`config.mk`:
```
export PLATFORM = asap7
export DESIGN_NAME = ula_seq
export DESIGN_NICKNAME = d
export VERILOG_FILES = /design/src/rtl/ula_pkg.sv /design/src/rtl/ula_sel_enc.sv /design/src/rtl/ula_seq.sv
export SDC_FILE = /design/constraint.sdc
export NUM_CORES = 1
export LEC_CHECK = 0
export ABC_AREA = 1
export BUFFER_PORTS_ARGS = -buffer_cell BUFx2_ASAP7_75t_R
export CAP_MARGIN = 20
export CORE_MARGIN = 1.2
export CORE_UTILIZATION = 45
export CORNER = BC
export DETAILED_ROUTE_END_ITERATION = 12
export PLACE_DENSITY = 0.81
export SYNTH_ARGS = -nofsm -noshare
export SYNTH_HDL_FRONTEND = slang
export SYNTH_HIERARCHICAL = 1
export SYNTH_MINIMUM_KEEP_SIZE = 0
export SYNTH_SLANG_ARGS = --single-unit
```
`constraint.sdc`:
```
# times in ps, capacitances in fF
create_clock -name clk -period 320 [get_ports clk]
set_input_delay 16 -clock clk [delete_from_list [all_inputs] [get_ports clk]]
set_output_delay 16 -clock clk [all_outputs]
set_load 5 [all_outputs]
```
`src/rtl/ula_pkg.sv`:
```
// Shared definitions for the ula ALU initiators.
// Data width, opcode values and sequencer state encoding.
package ula_pkg;

  localparam int DW = 4;

  typedef enum logic [2:0] {
    OP_ADD = 3'd0,
    OP_SUB = 3'd1,
    OP_SHL = 3'd2,
    OP_SHR = 3'd3,
    OP_AND = 3'd4,
    OP_OR  = 3'd5,
    OP_XOR = 3'd6,
    OP_NOT = 3'd7
  } op_e;

  localparam logic [1:0] ST_IDLE = 2'd0;
  localparam logic [1:0] ST_EXEC = 2'd1;
  localparam logic [1:0] ST_RESP = 2'd2;

endpackage

```
`src/rtl/ula_sel_enc.sv`:
```
// Opcode to replicated ula select buses.
// Each select bus carries one opcode bit on all three lines.
module ula_sel_enc
  import ula_pkg::*;
(
  input  logic [2:0] op_i,
  output logic [2:0] x_o,
  output logic [2:0] y_o,
  output logic [2:0] z_o
);

  assign x_o = {3{op_i[0]}};
  assign y_o = {3{op_i[1]}};
  assign z_o = {3{op_i[2]}};

endmodule

```
`src/rtl/ula_seq.sv`:
```
// Command sequencer driving an external combinational ula.
// IDLE accepts, EXEC lets the ALU settle, RESP returns the result.
module ula_seq
  import ula_pkg::*;
#(
  parameter int CNT_W = 8
) (
  input  logic             clk,
  input  logic             rst_n,
  input  logic             cmd_valid,
  output logic             cmd_ready,
  input  logic [2:0]       cmd_op,
  input  logic [DW-1:0]    cmd_a,
  input  logic [DW-1:0]    cmd_b,
  input  logic             cmd_use_acc,
  output logic [DW-1:0]    alu_a,
  output logic [DW-1:0]    alu_b,
  output logic [2:0]       alu_x,
  output logic [2:0]       alu_y,
  output logic [2:0]       alu_z,
  input  logic [DW-1:0]    alu_s,
  output logic             rsp_valid,
  input  logic             rsp_ready,
  output logic [DW-1:0]    rsp_data,
  output logic             rsp_zero,
  output logic [2:0]       rsp_op,
  output logic [DW-1:0]    acc,
  output logic [CNT_W-1:0] op_count
);

  logic [1:0]       state_q, state_d;
  logic [DW-1:0]    a_q, a_d;
  logic [DW-1:0]    b_q, b_d;
  logic [2:0]       op_q, op_d;
  logic [2:0]       x_q, x_d;
  logic [2:0]       y_q, y_d;
  logic [2:0]       z_q, z_d;
  logic [DW-1:0]    data_q, data_d;
  logic             zero_q, zero_d;
  logic [2:0]       rop_q, rop_d;
  logic [DW-1:0]    acc_q, acc_d;
  logic             vld_q, vld_d;
  logic [CNT_W-1:0] cnt_q, cnt_d;

  logic [2:0] enc_x, enc_y, enc_z;

  ula_sel_enc u_enc (
    .op_i (cmd_op),
    .x_o  (enc_x),
    .y_o  (enc_y),
    .z_o  (enc_z)
  );

  always_comb begin
    state_d = state_q;
    a_d     = a_q;
    b_d     = b_q;
    op_d    = op_q;
    x_d     = x_q;
    y_d     = y_q;
    z_d     = z_q;
    data_d  = data_q;
    zero_d  = zero_q;
    rop_d   = rop_q;
    acc_d   = acc_q;
    vld_d   = vld_q;
    cnt_d   = cnt_q;
    unique case (state_q)
      ST_IDLE: begin
        if (cmd_valid) begin
          // acc here is the previous result
          a_d     = cmd_use_acc ? acc_q : cmd_a;
          b_d     = cmd_b;
          op_d    = cmd_op;
          x_d     = enc_x;
          y_d     = enc_y;
          z_d     = enc_z;
          state_d = ST_EXEC;
        end
      end
      ST_EXEC: begin
        data_d  = alu_s;
        acc_d   = alu_s;
        zero_d  = (alu_s == '0);
        rop_d   = op_q;
        vld_d   = 1'b1;
        state_d = ST_RESP;
      end
      ST_RESP: begin
        if (rsp_ready) begin
          vld_d   = 1'b0;
          cnt_d   = cnt_q + CNT_W'(1);
          state_d = ST_IDLE;
        end
      end
      default: begin
        vld_d   = 1'b0;
        state_d = ST_IDLE;
      end
    endcase
  end

  always_ff @(posedge clk) begin
    if (!rst_n) begin
      state_q <= ST_IDLE;
      a_q     <= '0;
      b_q     <= '0;
      op_q    <= '0;
      x_q     <= '0;
      y_q     <= '0;
      z_q     <= '0;
      data_q  <= '0;
      zero_q  <= 1'b0;
      rop_q   <= '0;
      acc_q   <= '0;
      vld_q   <= 1'b0;
      cnt_q   <= '0;
    end else begin
      state_q <= state_d;
      a_q     <= a_d;
      b_q     <= b_d;
      op_q    <= op_d;
      x_q     <= x_d;
      y_q     <= y_d;
      z_q     <= z_d;
      data_q  <= data_d;
      zero_q  <= zero_d;
      rop_q   <= rop_d;
      acc_q   <= acc_d;
      vld_q   <= vld_d;
      cnt_q   <= cnt_d;
    end
  end

  assign cmd_ready = rst_n & (state_q == ST_IDLE);
  assign alu_a     = a_q;
  assign alu_b     = b_q;
  assign alu_x     = x_q;
  assign alu_y     = y_q;
  assign alu_z     = z_q;
  assign rsp_valid = vld_q;
  assign rsp_data  = data_q;
  assign rsp_zero  = zero_q;
  assign rsp_op    = rop_q;
  assign acc       = acc_q;
  assign op_count  = cnt_q;

endmodule

```
# --- Yosys cells after proc, flatten, opt, wreduce, memory -nomap -nowiden ---
# Cells that the tools add are included.
classes:
  bitwise_logic: 2
  n_eq_ne: 4
  reduce_logical: 6
  n_mux: 6
  add_sub_neg: 1
ops:
  columns: ["cell", "count"]
  rows:
  - ["$add A8 B1 Y8 const B", 1]
  - ["$reduce_and A2 Y1", 4]
  - ["$pmux W2 S3", 1]
  - ["$logic_not A4 Y1", 1]
  - ["$mux W2", 2]
  - ["$mux W4", 1]
  - ["$ne A2 B2 Y1 const B", 2]
  - ["$pmux W1 S3", 1]
  - ["$eq A2 B1 Y1 const B", 1]
  - ["$eq A2 B2 Y1 const B", 1]
  - ["$logic_not A2 Y1", 1]
  - ["$and A1 B1 Y1", 1]
  - ["$mux W1", 1]
  - ["$not A1 Y1", 1]
totals:
  wordCells: 31
  reg_bits: 33
  input_bits: 20

# --- Longest topological paths before layout ---
# Gate-level depths: netlist (run 1).
logic_depth:
  depth_word: 3
  depth_mapped: 7

# --- Cells and area by module ---
# Netlist (run 1), hierarchy kept.
by_module_without_submodules:
  columns: ["module", "n_inst", "area_each_um2", "seq_area_each_um2", "cells_per_inst"]
  rows:
  - ["ula_seq", 1, 26.244, 11.372, 210]
  - ["ula_sel_enc", 1, 0.656, 0.000, 9]

# --- Least setup slack after synthesis (run 1) ---
# Ideal clock, no wire load.
synth_timing:
  kind: "flip-flop to flip-flop"
  from: "register state_q[1]"
  to: "register cnt_q[6] (netlist: op_count[6])"
  path_buffers: 1
  stages_incl_launch_ff: 7
  setup_ps: 15.4
  arrival_ps: 129.7
  slack_ps: 174.9
  cell_sequence: "DFFHQNx1 -> INVx3 -> AND3x1 -> BUFx6f -> NAND3x1 -> AND2x2 -> NOR2x2"
synth_between:
  elab_chain_len: 2
synth_rtl:
  columns: ["item", "line", "rtl"]
  rows:
  - ["from (decl)", "ula_seq.sv:31", "logic [1:0] state_q, state_d;"]
  - ["from (signal assigned)", "ula_seq.sv:119", "state_q <= state_d;"]
  - ["$eq A2 B2 Y1", "ula_seq.sv:68", "unique case (state_q)"]
  - ["$reduce_and A2 Y1 (no line)", null, null]
  - ["to (signal assigned)", "ula_seq.sv:131", "cnt_q <= cnt_d;"]
  - ["to (decl)", "ula_seq.sv:43", "logic [CNT_W-1:0] cnt_q, cnt_d;"]
# Every way passes these cells.
# A chain may end at the register's enable or synchronous reset.

# --- Worst setup path in the final report (run 1) ---
layout_timing:
  from: "register state_q[1]"
  to: "register a_q[3] (netlist: alu_a[3])"
layout_between:
  elab_chain_len: 2
layout_rtl:
  columns: ["item", "line", "rtl"]
  rows:
  - ["$logic_not A2 Y1", "ula_seq.sv:68", null]
  - ["$reduce_and A2 Y1 (no line)", null, null]
  - ["to (signal assigned)", "ula_seq.sv:106", "a_q <= '0;"]
  - ["to (signal assigned)", "ula_seq.sv:120", "a_q <= a_d;"]
  - ["to (decl)", "ula_seq.sv:32", "logic [DW-1:0] a_q, a_d;"]
# Every way passes these cells.

==> metrics.cfg, run 1 <==
[power_and_ir_drop]
peakVddDrop_v = 0.002195
pwr-share-clk_pct = 23.2
p_int_uw = 273.4
switching_share_pct = 31.21
power_uw = 397.4
seqPwrFrac_pct = 51.5
p_sw_uw = 124.0
p_per_area_nw_per_um2 = 12040
leakagePower_uw = 0.01917
p_comb_share_pct = 25.3

[clocking]
cts.repair.resized = 0
numClockSinks = 39
cts_tree = done
clkTransAtPathRegs_ps = 26
ctsRootBufferMaster = BUFx2
clock_latency_ps = 39
cts_buffers = 5
clockBufferDepth = 2
cts_max_level = 2

[synthesis]
yosysWarnings = 33
ys.flop_type = DFFHQNx1
synth_cells = 219
synth_top_cell_by_area = DFFHQNx1
synth_area_leaders = DFFHQNx1 42%, OA21x2 20%, INVx1 6.5%, BUFx2 5.7%, NAND2x1 5.2%
ys_ff_latch = 39
syn_area_um2 = 26.90
synth_seq_area_share_pct = 42.28
syn_avg_cell_area_um2 = 0.1228
synthArstFlopShare_pct = 0
ys_types = 22
yosysTopAreaCellShare_pct = 42.28
synth_nets = 239
yosys-top-cells-count = 53 x OA21x2, 40 x INVx1, 39 x DFFHQNx1
synth.most_common_cell = OA21x2

[critical_path]
path_cells = AND3x1, INVx2, AO21x1, AOI21x1
cp_data_required_time_ps = 346
crit_start = state_q[1]
crit_family = simple AND/OR/NAND/NOR gates
crit_path_max_incr_delay_ps = 72
r2r-start = state_q[1]
cp-start-kind = register
slowest_stage = AND3x1
rr_worst_depth = 4
end_kind = register
cp_num_cells = 4
critPathMaxFanout = 21
worst-path-buf-inv = 1
crit_arrival_ps = 249
critical_path_class = register to register

[placed_design]
numPortBuffers = 58
post-place-ws_ps = 103.4
dp_hpwl_um = 364.1
place.gp.congestion = 0.5319

[floorplan]
die_y_um = 10.13
io_pins = 59
die-area_um2 = 102.6
die_w_um = 10.13
core-area_um2 = 57.97
initial_core_util_pct = 46.40
fp-row-count = 28

[sta]
max_slew_margin_pct = 61.62
setup_violations = 0
setup-tns-final_ps = 0
drv_slew = 0
clock_skew_ps = 2.876
finalCriticalPeriod_ps = 223.0
hold_violations = 0
worst_slack_ps = 97.01
finalCritPeriodShare_pct = 69.68
worst_slew_pin_slew_ps = 122.8
max_freq_mhz = 4485
rsz0062_at_grt = false

[finish]
finalNetCount = 302
diodes = 0
utilization_pct = 56.92
drive_gt1_share_pct = 56.18
num-fill-cells = 321
area_delta_synth_final_pct = 22.66

[status]
status = finished clean

[global_route]
grt_pass1_vias = 1920
grt_pass1_wl_um = 829
grtUsageTotal_pct = 6.276
grt_overflow = 0
grt_max_degree = 35

[detailed_routing]
drc = 0
viasPerCell = 5.649
wl_per_cell_um = 1.484
vias = 1915
wl_um = 503
drt.antenna.violating_nets = 0
drt_iter0_drc = 32
drt_pass1_iterations = 2

[min_path]
holdCritStartpoint = cmd_a[3]
hp-class = input port to register
whs_path_depth = 4

[flow_run]
drv_cap = 0

-- metal layers --
metal	global-route usage (%)	routed length (um)
M3	12.43	233
M7	0	0
M6	0	0
M4	3.226	50
M5	2.389	26
M2	12.59	192
-- what timing repair did --
action                                 4_1_cts  5_1_grt
endpoints found under the hold margin       22        8
setup endpoints to repair                    0        0
hold buffers                                15        8
setup buffers                                0        0
-- through the flow --
step | area (um2) | hold slack (ps) | instances
6_report | 32.99 | 2.996 | 339
2_1_floorplan | 26.90 | 18.15 | 219
4_1_cts | 32.41 | 0.1091 | 331
3_5_place_dp | 30.73 | 32.12 | 308
5_1_grt | 32.99 | 1.340 | 339
3_3_place_gp | 30.73 | 32.37 | 308
-- power by group through the flow --
stage | clock [uW] | combinational, uW | sequential, uW
final | 92.2 | 101 | 205
after global routing | 98.5 | 105 | 205
after CTS | 93.1 | 99.1 | 205
after detailed placement | 0 | 94.8 | 212
after global placement | 0 | 94.6 | 212
after floorplan | 0 | 77.7 | 211
-- registers in the layout, indices dropped and copies added (netlist names) --
signal,cells
op_count,8
acc,4
alu_a,4
alu_b,4
alu_x,3
alu_y,3
alu_z,3
op_q,3
rsp_op,3
state_q,2
rsp_valid,1
rsp_zero,1
-- cell families after synthesis --
logic type	count (synthesis)	synth area share, %
buf+inv	69	14.96
compound gates	67	25.64
simple gates	44	17.13
flops	39	42.28
-- layout make-up --
type / count / area (um2) / area share [%]
Sequential cell: 39 / 11.37 / 34.47
Clock inverter: 2 / 0.1458 / 0.4419
Inverter: 44 / 1.997 / 6.054
Tap cell: 56 / 1.633 / 4.949
Timing Repair Buffer: 81 / 5.905 / 17.90
Clock buffer: 6 / 0.4374 / 1.326
Multi-Input combinational cell: 111 / 11.50 / 34.87
-- final timing paths --
path	endpoint	slack, ps
setup / recovery	alu_a[3]	97
hold / removal	alu_a[3]	3
setup reg to reg	alu_a[3]	97
hold reg to reg	rsp_op[2]	45
-- tightest hold or removal path: cells and delay by family --
| kind | cells | cell delay, ps |
|---|---|---|
| buffers and inverters | 1 | 11 |
| AO/OA/AOI/OAI | 2 | 20 |
| AND/OR/NAND/NOR | 1 | 8 |
-- placed cells by master (no fill, tap or decap) --
master / Yosys / routed
NOR2x1: 5 / 5
NOR3x1: 3 / 3
BUFx2: 21 / 87
INVx1: 40 / 40
OR4x1: 1 / 1
NAND2x1: 16 / 16
NOR2x2: 5 / 5
AO21x1: 5 / 5
DFFHQNx1: 39 / 39
NAND2x2: 2 / 2
INVx2: 3 / 3
INVx3: 1 / 3
OAI21x1: 2 / 2
OA21x2: 53 / 53
AND3x2: 3 / 3
AND3x1: 5 / 5
NAND3x1: 1 / 1
AND2x2: 3 / 3
AOI21x1: 7 / 7
Note: power is estimated with default switching activity, not from simulation.
==> run 2: changes to the inputs <==
Settings changed: PLACE_DENSITY 0.81 to 0.84.
Clock period 320 ps to 186 ps, I/O delays scaled along.
==> run 2 against run 1 <==
Against the previous run: final cell count increased by 2.9%; critical endpoint is now op_count[6]; critical path type unchanged; largest cell class unchanged; critical path depth increased by 1; first-iteration DRC count decreased by 31%.
==> metrics.cfg, run 2 (synthesis gave the netlist of run 1 again) <==
[global_route]
grtUsageTotal_pct = 6.178
grt_max_degree = 23
grt_pass1_vias = 1966
grt_overflow = 0
grt_pass1_wl_um = 819

[clocking]
post_cts.repair.setup_buffers = 0
numClockSinks = 39
clkTransAtPathRegs_ps = 28
cts_max_level = 2
clockBufferDepth = 2
clock_latency_ps = 39
ctsRootBufferMaster = BUFx2
cts_tree = done
cts_buffers = 5

[flow_run]
drv_cap = 0

[placed_design]
placed_cell_area_um2 = 31.08
numPortBuffers = 58
dp_hpwl_um = 358.3
place.gp.congestion = 0.5272

[sta]
fin_hold_ws_ps = 5.512
max_freq_mhz = 6051
max_slew_margin_pct = 78.96
clock_skew_ps = 3.297
setup-tns-final_ps = 0
worst_slew_pin_slew_ps = 67.34
drv_slew = 0
rsz0062_at_grt = false
hold_violations = 0
finalCritPeriodShare_pct = 88.85
setup_violations = 0
finalCriticalPeriod_ps = 165.3

[critical_path]
slowest_stage = DFFHQNx1
crit_family = simple AND/OR/NAND/NOR gates
end_kind = register
cp_data_required_time_ps = 217
cp-start-kind = register
r2r-start = state_q[1]
path_cells = INVx3, AND3x1, NAND3x1, AND2x2, NOR2x2
rr_worst_depth = 5
worst-path-buf-inv = 1
crit_arrival_ps = 196
critical_path_class = register to register
critPathMaxFanout = 7
cp_num_cells = 5
crit_start = state_q[1]
crit_path_max_incr_delay_ps = 51

[finish]
utilization_pct = 59.81
num-fill-cells = 302
largest_reg_flops = 8
finalNetCount = 312
final_area_um2 = 34.67
diodes = 0
final_common_cell = BUFx2
drive_gt1_share_pct = 57.68
area_delta_synth_final_pct = 28.89
mostFrequentLayoutCells = 92 x BUFx2, 53 x OA21x2, 40 x INVx1

[floorplan]
die-area_um2 = 102.6
fp-row-count = 28
core-area_um2 = 57.97
io_pins = 59
initial_core_util_pct = 46.40
die_w_um = 10.13
die_y_um = 10.13

[detailed_routing]
drt.antenna.violating_nets = 0
wl_m2_um = 182
viasPerCell = 5.401
dr_wl_m4_um = 48
wl_per_cell_um = 1.393
dr_wl_m3_um = 231
drc = 0
wl_um = 486
drt_iter0_drc = 22
drt_pass1_iterations = 4
vias = 1885

[min_path]
whs_path_depth = 4
hp-class = input port to register
holdCritStartpoint = cmd_b[1]

[power_and_ir_drop]
p_per_area_nw_per_um2 = 24790
leakagePower_uw = 0.02065
peakVddDrop_v = 0.005387
power_uw = 859.4

[status]
status = finished clean

-- run 2: path summary, 6_finish.rpt --
path                       to  slack, ps
hold / removal       alu_b[1]          6
setup reg to reg  op_count[6]         21
hold reg to reg     rsp_op[1]         45
setup / recovery  op_count[6]         21
-- run 2: layout make-up --
| class | count | area, um2 | area share (%) |
|---|---|---|---|
| clock buffer | 8 | 1.473 | 4.247 |
| inverter | 44 | 1.997 | 5.761 |
| multi-input combinational | 111 | 11.50 | 33.18 |
| sequential | 39 | 11.37 | 32.80 |
| tap | 56 | 1.633 | 4.710 |
| timing repair buffer | 91 | 6.692 | 19.30 |
-- run 2: report_power, final --
group / total, uW / leakage (uW) / internal [uW] / switching (uW)
logic: 178 / 0.0130 / 82.5 / 95.6
clock network: 329 / 0.00136 / 216 / 114
registers: 352 / 0.00633 / 343 / 9.21
total: 859 / 0.0207 / 641 / 218
-- run 2: through the flow --
stage	instances	setup slack, ps
detailed placement	312	21.21
floorplan	219	40.92
CTS	349	20.76
finish	349	20.73
global route	349	13.92
global placement	312	22.65
-- run 2: repair_timing --
| item | in CTS | in global routing |
|---|---|---|
| resized for setup | 0 | 0 |
| hold endpoints to repair | 28 | 0 |
| hold buffers | 29 | 0 |
| endpoints found under the setup margin | 0 | 0 |
-- run 2: metal layers --
| layer | vias up | GRT usage (%) | part of all wire, % |
|---|---|---|---|
| M7 | - | 0 | 0 |
| M5 | 0 | 2.137 | 4.7 |
| M2 | 941 | 11.77 | 37 |
| M4 | 34 | 3.266 | 9.9 |
| M3 | 96 | 12.86 | 48 |
| M6 | 0 | 0 | 0 |
| M1 | 814 | - | - |
-- run 2: tightest hold or removal path, cell delays in order --
cell and delay (ps):
BUFx2 10, BUFx2 12, BUFx2 12, OA21x2 15
==> run 3: changes to the inputs <==
Settings changed: REMOVE_ABC_BUFFERS from default to 1.
==> run 3 against run 2 <==
Against the previous run: sequential cell count unchanged; power down 15%; cell area down 1.8%; register-to-register slack about the same; non-clock buffer count unchanged; die area unchanged; worst hold slack worse by 3.5 ps; clock skew down 0.35 ps; largest power group unchanged.
==> metrics.cfg, run 3 (synthesis gave the netlist of run 1 again) <==
[status]
status = finished clean

[detailed_routing]
wl_um = 501
drc = 0
dr_wl_m3_um = 222
highest_layer = M5
dr_wl_m4_um = 57
wl_per_cell_um = 1.436
drt.antenna.violating_nets = 0
drt_pass1_iterations = 2
viasPerCell = 5.559
drt_iter0_drc = 34
vias = 1940
wl_m2_um = 190

[placed_design]
dp_hpwl_um = 376.1
place_inst = 313
numPortBuffers = 58
place.gp.congestion = 0.5415

[global_route]
grt_overflow = 0
grt_max_degree = 19
grt_pass1_vias = 1993
grtUsageTotal_pct = 6.301
grt_pass1_wl_um = 826

[floorplan]
die_w_um = 10.13
initial_core_util_pct = 46.40
core-area_um2 = 57.97
io_pins = 59
fp-row-count = 28
die-area_um2 = 102.6
die_y_um = 10.13

[clocking]
cts.repair.resized = 0
cts_buffers = 5
clkTransAtPathRegs_ps = 26
clock_latency_ps = 39
cts_tree = done
cts_max_level = 2
ctsRootBufferMaster = BUFx2
numClockSinks = 39
clockBufferDepth = 2

[critical_path]
cp_data_required_time_ps = 218
critical_path_class = register to register
crit_arrival_ps = 197
cp-start-kind = register
critPathMaxFanout = 7
end_kind = register

[power_and_ir_drop]
seqPwrFrac_pct = 48.3
power_uw = 729.3
p_int_uw = 514.7
peakVddDrop_v = 0.004457
leakagePower_uw = 0.01997
p_per_area_nw_per_um2 = 21410
pwr-share-clk_pct = 27.1
p_sw_uw = 214.7
switching_share_pct = 29.43
p_comb_share_pct = 24.6

[finish]
finalNetCount = 312
diodes = 0
final_cells = 349
final-seq-area_um2 = 11.37
final_common_cell = BUFx2
num-fill-cells = 312
area_delta_synth_final_pct = 26.61
drive_gt1_share_pct = 57.68
multiInputGateArea_um2 = 11.50
mostFrequentLayoutCells = 91 x BUFx2, 53 x OA21x2, 40 x INVx1
largest_reg_flops = 8

[flow_run]
drv_cap = 0

[sta]
finalCritPeriodShare_pct = 89.12
drv_slew = 0
worst_slew_pin_slew_ps = 67.67
hold_violations = 0
clock_skew_ps = 2.944
max_freq_mhz = 6033
rsz0062_at_grt = false
fin_hold_ws_ps = 2.027
setup-tns-final_ps = 0
setup_violations = 0
finalCriticalPeriod_ps = 165.8
max_slew_margin_pct = 78.85

[min_path]
hp-class = input port to register

-- run 3: repair_timing --
action	4_1_cts	5_1_grt
endpoints found under the setup margin	0	0
setup buffers	0	0
hold buffers	28	0
endpoints found under the hold margin	26	0
-- run 3: layer usage --
layer,vias to the layer above,GRT usage (%)
M1,814,-
M2,988,12.95
M3,102,11.84
M4,36,3.226
M5,0,2.892
M6,0,0
M7,-,0
-- run 3: stage by stage --
stage                     instance area (um2)  utilization [%]  setup WS (ps)
after floorplan                         24.87                -         -9.900
after global placement                  31.23            53.87          22.48
after detailed placement                31.23            53.87          19.91
after CTS                               34.06            58.75          21.32
after global routing                    34.06            58.75          13.26
final                                   34.06            58.75          20.24
-- run 3: power by group through the flow --
stage / registers [uW] / clock network (uW) / logic, uW
after floorplan: 363 / 0 / 116
after global placement: 364 / 0 / 167
after detailed placement: 364 / 0 / 167
after CTS: 352 / 199 / 181
after global routing: 353 / 207 / 188
final: 352 / 198 / 180
-- run 3: critical path: stages (launching register included) --
cell and delay (ps):
DFFHQNx1 51, INVx3 11, AND3x1 45, NAND2x1 17
NAND2x1 12, AND3x2 22
-- run 3: area by class of cell --
cell class | count | area share [%]
timing repair buffer | 91 | 19.86
clock buffer | 7 | 2.098
tap | 56 | 4.795
sequential | 39 | 33.39
inverter | 44 | 5.865
clock inverter | 1 | 0.2140
multi-input combinational | 111 | 33.78
-- run 3: worst paths after layout --
path	to	slack (ps)	startpoint	cells after the start
setup reg to reg	op_count[1]	20	state_q[1]	5
setup / recovery	op_count[1]	20	state_q[1]	5
hold reg to reg	rsp_op[1]	44	op_q[1]	2
hold / removal	state_q[1]	2	rsp_ready	4
